`config.mk`:
```
export PLATFORM = asap7
export DESIGN_NAME = decode_unpack
export DESIGN_NICKNAME = d
export VERILOG_FILES = /design/src/rtl/decode_unpack.sv
export SDC_FILE = /design/constraint.sdc
export NUM_CORES = 1
export LEC_CHECK = 0
export ABC_CLOCK_PERIOD_IN_PS = 1660
export BUFFER_PORTS_ARGS = -buffer_cell BUFx2_ASAP7_75t_R
export CAP_MARGIN = 10
export CORE_MARGIN = 1.2
export CORE_UTILIZATION = 55
export CORNER = BC
export CTS_CLUSTER_SIZE = 24
export DETAILED_ROUTE_END_ITERATION = 16
export HOLD_SLACK_MARGIN = 3.0
export PLACE_DENSITY = 0.83
export SYNTH_ARGS = -nofsm -noshare
export SYNTH_HDL_FRONTEND = slang
export SYNTH_SLANG_ARGS = --single-unit
```
`constraint.sdc`:
```
# times in ps, capacitances in fF
create_clock -name clk -period 1660 [get_ports clk]
set_input_delay 166 -clock clk [delete_from_list [all_inputs] [get_ports clk]]
set_output_delay 166 -clock clk [all_outputs]
set_load 2 [all_outputs]
```
`src/rtl/decode_unpack.sv`:
```
// decode_unpack
//   Bit-stream unpacker for the LZS decode path. Source words (IN_W bits) are
//   fetched from the compressed-source FIFO into a 2*IN_W-bit buffer whose MSB
//   is always the oldest unconsumed stream bit. The token controller sees a
//   PEEK_W-bit look-ahead window, consumes 1..PEEK_W bits per cycle and can
//   skip to the next byte boundary of the stream.
//
// Ports
//   clk           rising-edge clock
//   rst           asynchronous active-low reset
//   ce            fetch enable (blocks new requests only)
//   fo_full       downstream FIFO full (blocks new requests only)
//   src_empty     source FIFO empty
//   m_src_getn    active-low source read strobe, one cycle per word
//   fi            source word, valid the cycle after m_src_getn is low
//   stream_data   look-ahead window, stream_data[PEEK_W-1] is the oldest bit
//   stream_valid  window holds at least PEEK_W valid bits
//   stream_width  number of bits consumed by stream_ack
//   stream_ack    consume stream_width bits
//   stream_align  discard bits up to the next byte boundary (after the ack)
//   bit_cnt       bits consumed since reset, wrapping
//   err           sticky protocol-error flag
module decode_unpack #(
  parameter int IN_W      = 64,
  parameter int PEEK_W    = 13,
  parameter int WID_W     = 4,
  parameter int CNT_W     = 32,
  parameter bit MSB_FIRST = 1'b1
) (
  input  logic              clk,
  input  logic              rst,
  input  logic              ce,
  input  logic              fo_full,
  input  logic              src_empty,
  output logic              m_src_getn,
  input  logic [IN_W-1:0]   fi,
  output logic [PEEK_W-1:0] stream_data,
  output logic              stream_valid,
  input  logic [WID_W-1:0]  stream_width,
  input  logic              stream_ack,
  input  logic              stream_align,
  output logic [CNT_W-1:0]  bit_cnt,
  output logic              err
);

  localparam int BUF_W = 2 * IN_W;
  localparam int LVL_W = $clog2(BUF_W + 1);

  logic [BUF_W-1:0] r_buf;
  logic [LVL_W-1:0] r_level;
  logic             r_rd_pend;
  logic [CNT_W-1:0] r_bit_cnt;
  logic             r_err;

  logic             w_req;
  logic             w_wid_ok;
  logic             w_bad;
  logic [LVL_W-1:0] w_ack_w;
  logic [2:0]       w_pad_sum;
  logic [2:0]       w_pad;
  logic [LVL_W-1:0] w_removed;
  logic [LVL_W-1:0] w_surv;
  logic [IN_W-1:0]  w_word;
  logic [BUF_W-1:0] w_keep;
  logic [BUF_W-1:0] w_buf_next;

  function automatic logic [IN_W-1:0] f_rev(input logic [IN_W-1:0] v);
    logic [IN_W-1:0] r;
    for (int i = 0; i < IN_W; i++) r[i] = v[IN_W-1-i];
    return r;
  endfunction

  always_comb begin
    // The read strobe is combinational so a request can follow an arrival
    // directly, giving one word every two cycles; gated by rst so it idles
    // high during reset.
    w_req = rst && !r_rd_pend && (r_level <= LVL_W'(IN_W)) && ce && !fo_full && !src_empty;
    m_src_getn   = !w_req;
    stream_valid = (r_level >= LVL_W'(PEEK_W));
    stream_data  = (r_level == '0) ? '0 : r_buf[BUF_W-1 -: PEEK_W];

    w_wid_ok = (stream_width != '0) && (stream_width <= WID_W'(PEEK_W));
    w_bad    = (stream_ack && (!w_wid_ok || !stream_valid)) || (stream_align && !stream_valid);

    // Any protocol violation in a cycle cancels that cycle's consumption.
    w_ack_w   = (stream_ack && !w_bad) ? LVL_W'(stream_width) : '0;
    w_pad_sum = r_bit_cnt[2:0] + w_ack_w[2:0];
    w_pad     = 3'd0 - w_pad_sum;
    w_removed = w_ack_w + ((stream_align && !w_bad) ? LVL_W'(w_pad) : '0);

    // An align asked for before its pad bits have arrived can only drop what
    // is buffered; the level saturates at zero rather than wrapping.
    w_surv = (w_removed > r_level) ? '0 : (r_level - w_removed);

    w_word = MSB_FIRST ? fi : f_rev(fi);

    // Keep only the surviving bits so stale contents below the level never
    // leak into the freshly appended word.
    w_keep     = ~({BUF_W{1'b1}} >> w_surv);
    w_buf_next = ((r_buf << w_removed) & w_keep)
               | (r_rd_pend ? ({w_word, {IN_W{1'b0}}} >> w_surv) : '0);
  end

  always_ff @(posedge clk or negedge rst) begin
    if (!rst) begin
      r_level   <= '0;
      r_rd_pend <= 1'b0;
      r_bit_cnt <= '0;
      r_err     <= 1'b0;
    end else begin
      r_rd_pend <= w_req;
      r_level   <= w_surv + (r_rd_pend ? LVL_W'(IN_W) : '0);
      r_bit_cnt <= r_bit_cnt + CNT_W'(w_removed);
      if (w_bad) r_err <= 1'b1;
    end
  end

  // Buffer contents are qualified by r_level, so they need no reset.
  always_ff @(posedge clk) begin
    r_buf <= w_buf_next;
  end

  assign bit_cnt = r_bit_cnt;
  assign err     = r_err;

endmodule

```
==> results of run 1 <==
[routing by layer]
layer	up-vias	track usage	routed length, um
M3	4888	0.333	5250
M5	106	0.0814	979
M4	885	0.0752	2390
M7	-	0.00154	23
M1	11500	-	-
M2	17100	0.365	2940
M6	20	0.00145	86
[cells by family after synthesis]
kind of cell	Yosys count	synth area share
fa+ha+maj	11	0.00620
simple gates	1286	0.332
compound gates	1187	0.420
xor+xnor	27	0.0124
flops	170	0.152
other cells	1	0.000125
buf+inv	402	0.0774
[final cells by class]
type / instances / share of cell area
clock buffer: 18 / 0.0161
clock inverter: 14 / 0.00924
inverter: 78 / 0.00981
multi-input combinational: 2511 / 0.758
sequential: 170 / 0.149
tap: 231 / 0.0189
tie: 42 / 0.00515
timing repair buffer: 152 / 0.0338
[registers in the layout, summed over array words and instances (netlist names)]
signal     count
bit_cnt       32
err            1
r_buf        128
r_level        8
r_rd_pend      1
[cell usage in the layout (no fill, tap or decap), drive strengths merged, types with 42 or more instances in the layout]
master and n:
AND2 375, AO21 288, OR3 277, AND3 232, BUF 170, OA21 151
AOI211 149, AO32 139, NAND2 134, DFFHQN 128, OA211 118, AO221 118
OR2 104, INV 84, AOI21 81, AND4 49, NOR2 43, DFFASRHQN 42
TIEHI 42
[synth_stat cells (49+ instances only)]
master	count	share of area
AND2x2	375	0.094
BUFx2	320	0.067
AO21x1	288	0.072
OR3x1	276	0.069
AND3x1	232	0.058
OA21x2	151	0.044
AOI211x1	149	0.074
AO32x1	139	0.046
NAND2x1	134	0.033
DFFHQNx1	128	0.11
AO221x1	118	0.049
OA211x2	118	0.039
OR2x2	104	0.026
AOI21x1	81	0.027
INVx1	78	0.0097
AND4x1	49	0.014
[through the flow]
step,instance area (um2),std cells,hold slack (ps),util
2_1_floorplan,352,3125,41.8,-
3_3_place_gp,347,3183,41.8,0.556
3_5_place_dp,348,3184,43.6,0.556
4_1_cts,357,3216,43.7,0.571
5_1_grt,357,3216,44.7,0.571
6_report,357,3216,43.3,0.571
[final timing paths]
kind / slack (ps) / end
max: 582 / r_buf[5]$_DFF_P_
min: 43 / bit_cnt[31]$_DFF_PN0_
max reg2reg: 609 / r_buf[5]$_DFF_P_
min reg2reg: 43 / bit_cnt[31]$_DFF_PN0_
max in group asynchronous: 1502 / r_level[2]$_DFF_PN0_
min in group asynchronous: 123 / bit_cnt[7]$_DFF_PN0_
[tightest hold or removal path: cells and delay by family, from the launching register on]
family / cells / cell delay, ps
xor+xnor: 1 / 7
buf+inv: 1 / 10
flops: 1 / 38
==> metrics.yaml, run 1 <==
cp_max_fo: 79
critical_path.slowest_cell: "FAx1"
hold_viol_final: 0
cp-startpoint: "stream_width[1]"
port_buffers: 122
gr-total-overflow: 0
die_w_um: 27.6
pre_cts_slack_ps: 546
synth_area_um2: 351
ant_nets: 0
cts-root-buf: "BUFx8"
end_kind: "register"
hp-class: "register to register"
fin_worst_skew_ps: 12.7
dr.pass1.iters: 5
rsz0062_at_grt: "no"
vias_per_cell: 10.7
drive_gt1_frac: 0.353
critical-path-top-delay-family: "buffers and inverters"
fin_crit_sh: 0.650
synth_ff_type: "DFFHQNx1"
synth_area_per_cell_um2: 0.114
path_class: "input pin to register"
yosysUniqueCellTypes: 47
fill_cells: 2998
arrival_ps: 1135
cts_hold_buf: 0
multiInputGateArea_um2: 270
maxCapViolations: 0
antenna_cells: 0
cts_resized: 0
whs_path_depth: 2
tightest_slew_ps: 428
violations: "slew limit"
final_nets: 3057
path_depth: 28
status: "finished, violations left"
worst_slack_ps: 582
syn-instance-count: 3084
reg2regPathDepth: 28
cp_common_cell: "FAx1"
grt_first_pass_wirelength_mm: 16.9
async_flop_share: 0.247
start_kind: "input pin"
grt_pass1_vias: 28800
crit_path_max_incr_delay_ps: 145
cts-buffers-inserted: 17
cp.required_ps: 1716
area_growth_pct: 1.72
cts_tree: "done"
seq_area_um2: 53.2
ys_seq_elements: 170
yosys_warnings: 1
drt_first_iter_violations: 1701
fmax_mhz: 927
clock-sinks: 170
ctsHtreeMaxLevel: 4
grt_max_degree: 122
core_um2: 625
slew_headroom: -0.338
gp_congestion: 0.802
die_area_um2: 764
worstHoldStart: "bit_cnt[31]$_DFF_PN0_"
worst-path-buf-inv: 8
wire_per_inst_um: 3.63
post-cts-setup-buffers: 0
grt_use_total: 0.174
initial_core_util: 0.561
insertion_delay_ps: 68
fin_tns_setup_ps: 0
wl_mm: 11.7
setup_violations: 0
rows: 92
fp.dieH_um: 27.6
ios: 123
fin_crit_ps: 1078
vias: 34400
ys_seq_area_frac: 0.152
r2r_start: "r_level[7]$_DFF_PN0_"
slew_violations: 71
drc: 0
clk_pin_slew_ps: 15
clock_path_buffers: 2
post-dp-hpwl_mm: 8.58
Power of run 1 is left out: the tool's default activity adds up to more than one toggle a clock period on the data nets, which glitch-free logic cannot reach.
==> inputs of run 2 (changes only) <==
--- a/config.mk
+++ b/config.mk
@@ -5,7 +5,7 @@
 export SDC_FILE = /design/constraint.sdc
 export NUM_CORES = 1
 export LEC_CHECK = 0
-export ABC_CLOCK_PERIOD_IN_PS = 1660
+export ABC_CLOCK_PERIOD_IN_PS = 1010
 export BUFFER_PORTS_ARGS = -buffer_cell BUFx2_ASAP7_75t_R
 export CAP_MARGIN = 10
 export CORE_MARGIN = 1.2
==> constraint.sdc (replaced) <==
# times in ps, capacitances in fF
create_clock -name clk -period 1010 [get_ports clk]
set_input_delay 101 -clock clk [delete_from_list [all_inputs] [get_ports clk]]
set_output_delay 101 -clock clk [all_outputs]
set_load 2 [all_outputs]
==> run 2 against run 1 <==
Against the previous run:
- largest cell class unchanged
- count of clock-buffer cells in the layout rose by 4
- highest routed layer unchanged
- the run still ends with slew limit unresolved
- register-to-register slack lost 550 ps
- clock skew fell by 1.6 ps
==> metrics.yaml, run 2 (same netlist as run 1, synthesis figures left out) <==
status: "finished, violations left"
violations: "slew limit"
hold_viol_final: 0
cts_hold_buf: 0
wl_mm: 11.6
grt_max_degree: 141
setup_violations: 0
ant_nets: 0
post-dp-hpwl_mm: 8.59
vias_per_cell: 10.7
clock-sinks: 170
end_kind: "register"
ctsHtreeMaxLevel: 4
initial_core_util: 0.561
grt_use_total: 0.173
arrival_ps: 1012
path_class: "register to register"
cts_resized: 0
rows: 92
clk_pin_slew_ps: 12
grt_first_pass_wirelength_mm: 16.8
tightest_slew_ps: 362
drt_first_iter_violations: 1594
largest_reg_flops: 128
vias: 34400
cts-root-buf: "BUFx8"
post-cts-setup-buffers: 0
area_growth_pct: 1.56
cts_tree: "done"
drive_gt1_frac: 0.354
cp_max_fo: 70
antenna_cells: 0
wire_per_inst_um: 3.61
top_register: "r_buf"
die_area_um2: 764
slew_headroom: -0.131
final_nets: 3063
critical_path.slowest_cell: "FAx1"
slew_violations: 44
cp.required_ps: 1069
fin_crit_sh: 0.944
cts-buffers-inserted: 17
clock_path_buffers: 2
cp_common_cell: "FAx1"
dr.pass1.iters: 7
gr-total-overflow: 0
crit_path_max_incr_delay_ps: 138
port_buffers: 122
fin_tns_setup_ps: 0
grt_pass1_vias: 29000
hp-class: "register to register"
final_common_cell: "AND2x2"
ios: 123
start_kind: "register"
rsz0062_at_grt: "no"
die_w_um: 27.6
gp_congestion: 0.788
fp.dieH_um: 27.6
maxCapViolations: 0
insertion_delay_ps: 68
fin_crit_ps: 953
drc: 0
layout_common_cells: "AND2x2 (375), AO21x1 (288), OR3x1 (276)"
fmax_mhz: 1050
core_um2: 625
fin_worst_skew_ps: 11.1
==> run 2: final cells by class <==
type,instances,area [um2]
multi-input cells,2511,270
fillers,3047,269
flip-flops and latches,170,53.2
repair buffers,158,12.9
well taps,231,6.74
clock buffers,22,6.50
inverters,78,3.50
tie cells,42,1.84
clock inverters,10,1.08
==> run 2: path summary, 6_finish.rpt <==
path                            cells after the start                   from               endpoint  slack, ps
worst min-delay path                                2  bit_cnt[31]$_DFF_PN0_  bit_cnt[31]$_DFF_PN0_         43
worst min register to register                      2  bit_cnt[31]$_DFF_PN0_  bit_cnt[31]$_DFF_PN0_         43
worst max register to register                     27   r_level[7]$_DFF_PN0_       r_buf[5]$_DFF_P_         57
min in group asynchronous                           1                    rst   bit_cnt[7]$_DFF_PN0_         59
max in group asynchronous                           1                    rst   bit_cnt[6]$_DFF_PN0_        916
worst max-delay path                               27   r_level[7]$_DFF_PN0_       r_buf[5]$_DFF_P_         57
==> run 2: layer usage <==
metal | vias to the layer above | wire [um] | global-route usage
M2 | 17200 | 3040 | 0.364
M6 | 20 | 91 | 0.00306
M7 | - | 54 | 0.00717
M4 | 868 | 2300 | 0.0737
M1 | 11500 | - | -
M5 | 104 | 847 | 0.0710
M3 | 4731 | 5320 | 0.333
==> run 2: per-stage QoR <==
stage,hold slack [ps],setup slack (ps),area [um2],cells,utilization
6_report,43.0,57.0,356,3222,0.570
5_1_grt,44.0,58.9,356,3222,0.570
4_1_cts,43.1,93.9,356,3222,0.570
3_5_place_dp,42.8,67.4,348,3190,0.557
3_3_place_gp,41.8,82.8,348,3189,0.557
2_1_floorplan,41.8,107,352,3125,-
==> run 2: worst max-delay path, delay by kind of cell (launching register included) <==
family	cells	cell delay, ps
buffers and inverters	6	159
adder cells (fa/ha/maj)	5	252
AO/OA/AOI/OAI	8	173
XOR/XNOR	1	20
flip-flops	1	64
AND/OR/NAND/NOR	7	235
Power of run 2 is left out for the same reason.
==> inputs of run 3 (changes only) <==
==> config.mk (replaced) <==
export PLATFORM = asap7
export DESIGN_NAME = decode_unpack
export DESIGN_NICKNAME = d
export VERILOG_FILES = /design/src/rtl/decode_unpack.sv
export SDC_FILE = /design/constraint.sdc
export NUM_CORES = 1
export LEC_CHECK = 0
export ABC_CLOCK_PERIOD_IN_PS = 1010
export CAP_MARGIN = 10
export CELL_PAD_IN_SITES_DETAIL_PLACEMENT = 1
export CELL_PAD_IN_SITES_GLOBAL_PLACEMENT = 2
export CORE_MARGIN = 1.2
export CORE_UTILIZATION = 42
export CORNER = BC
export CTS_CLUSTER_SIZE = 24
export DETAILED_ROUTE_END_ITERATION = 16
export DONT_BUFFER_PORTS = 1
export HOLD_SLACK_MARGIN = 3.0
export PLACE_DENSITY = 0.92
export SYNTH_ARGS = -nofsm -noshare
export SYNTH_HDL_FRONTEND = slang
export SYNTH_SLANG_ARGS = --single-unit
==> run 3 against run 2 <==
Against the previous run:
- the run still ends with slew limit unresolved
- cell count decreased by 2.7%
- critical path depth decreased by 1
- count of clock-buffer cells in the layout decreased by 4
- non-clock buffer count decreased by 123
- maximum frequency increased by 2.1%
- setup slack improved by 20 ps
- clock skew increased by 2.3 ps
- hold slack got worse by 31 ps
- wire length increased by 14%
- final area decreased by 2.0%
- critical path type unchanged
- largest cell class unchanged
==> metrics.yaml, run 3 (same netlist as run 1, synthesis figures left out) <==
top_register: "r_buf"
cts_tree: "done"
violations: "slew limit"
clk_pin_slew_ps: 14
cts_resized: 0
insertion_delay_ps: 70
fin_hold_ws_ps: 11.9
rows: 106
post-dp-hpwl_mm: 9.90
worst-path-buf-inv: 6
largest_reg_flops: 128
clock-sinks: 170
clock_path_buffers: 2
die_area_um2: 979
end_kind: "register"
critical_path.slowest_cell: "FAx1"
vias: 34100
port_buffers: 0
cp_max_fo: 69
ant_nets: 0
wire_per_inst_um: 4.24
critical-path-top-delay-family: "adder cells"
cp_common_cell: "FAx1"
start_kind: "register"
tightest_slew_ps: 384
core_um2: 825
post-cts-setup-buffers: 0
fmax_mhz: 1070
dr_wl_m3_mm: 6.29
cp.required_ps: 1069
drive_gt1_frac: 0.327
fin_crit_sh: 0.924
fin_area_um2: 349
antenna_cells: 0
slew_headroom: -0.201
arrival_ps: 991
vias_per_cell: 10.9
wirelength_m2_mm: 3.89
gp_congestion: 0.729
drt_first_iter_violations: 1246
layout_common_cells: "AND2x2 (375), AO21x1 (288), OR3x1 (276)"
final_nets: 2940
die_w_um: 31.3
drc: 0
initial_core_util: 0.425
dr.pass1.iters: 6
dr_wl_m4_mm: 2.26
ctsHtreeMaxLevel: 4
wl_mm: 13.3
fin_worst_skew_ps: 13.5
cts-buffers-inserted: 17
grt_first_pass_wirelength_mm: 18.7
final_common_cell: "AND2x2"
ios: 123
place_area_um2: 340
cts_hold_buf: 0
setup_violations: 0
slew_violations: 54
rsz0062_at_grt: "no"
path_class: "register to register"
grt_pass1_vias: 29100
gr-total-overflow: 0
crit_path_max_incr_delay_ps: 134
utilization: 0.423
fp.dieH_um: 31.3
area_growth_pct: -0.449
hp-class: "input pin to asynchronous set/reset pin"
status: "finished, violations left"
grt_max_degree: 141
fin_crit_ps: 933
maxCapViolations: 0
grt_use_total: 0.156
cts-root-buf: "BUFx8"
fin_tns_setup_ps: 0
hold_viol_final: 0
[run 3: cell types whose count changed in the layout (fill, tap and decap cells not counted), moves of 2 or more]
cell / change
BUFx2: -124
CKINVDCx5p33: +3
BUFx6f: -2
INVx1: -2
[run 3: final timing paths]
path	from	endpoint	slack, ps	cells after the start
min in group clk	bit_cnt[24]$_DFF_PN0_	bit_cnt[24]$_DFF_PN0_	45	1
worst min register to register	bit_cnt[24]$_DFF_PN0_	bit_cnt[24]$_DFF_PN0_	45	1
worst max-delay path	r_level[7]$_DFF_PN0_	r_buf[71]$_DFF_P_	77	26
worst max register to register	r_level[7]$_DFF_PN0_	r_buf[71]$_DFF_P_	77	26
max in group asynchronous	rst	bit_cnt[8]$_DFF_PN0_	972	0
worst min-delay path	rst	bit_cnt[13]$_DFF_PN0_	12	0
[run 3: layout make-up]
cell class / count / area, um2
Sequential cell: 170 / 53.2
Clock buffer: 18 / 5.74
Tap cell: 266 / 7.76
Inverter: 78 / 3.53
Multi-Input combinational cell: 2511 / 270
Fill cell: 5226 / 476
Clock inverter: 14 / 2.62
Tie cell: 42 / 1.84
Timing Repair Buffer: 35 / 4.05
[run 3: routing by layer]
layer / track usage / vias to the layer above / part of all wire
M7: 0 / - / 0.000075
M6: 0 / 4 / 0.0023
M5: 0.0588 / 47 / 0.061
M4: 0.0631 / 639 / 0.17
M3: 0.312 / 4040 / 0.47
M2: 0.327 / 18100 / 0.29
M1: - / 11200 / -
[run 3: metrics by stage]
stage | instances | worst slack [ps]
after CTS | 3133 | 104
after global routing | 3134 | 66.3
final | 3134 | 77.0
after detailed placement | 3101 | 98.0
after global placement | 3100 | 109
after floorplan | 3125 | 107
Power of run 3 is left out for the same reason.
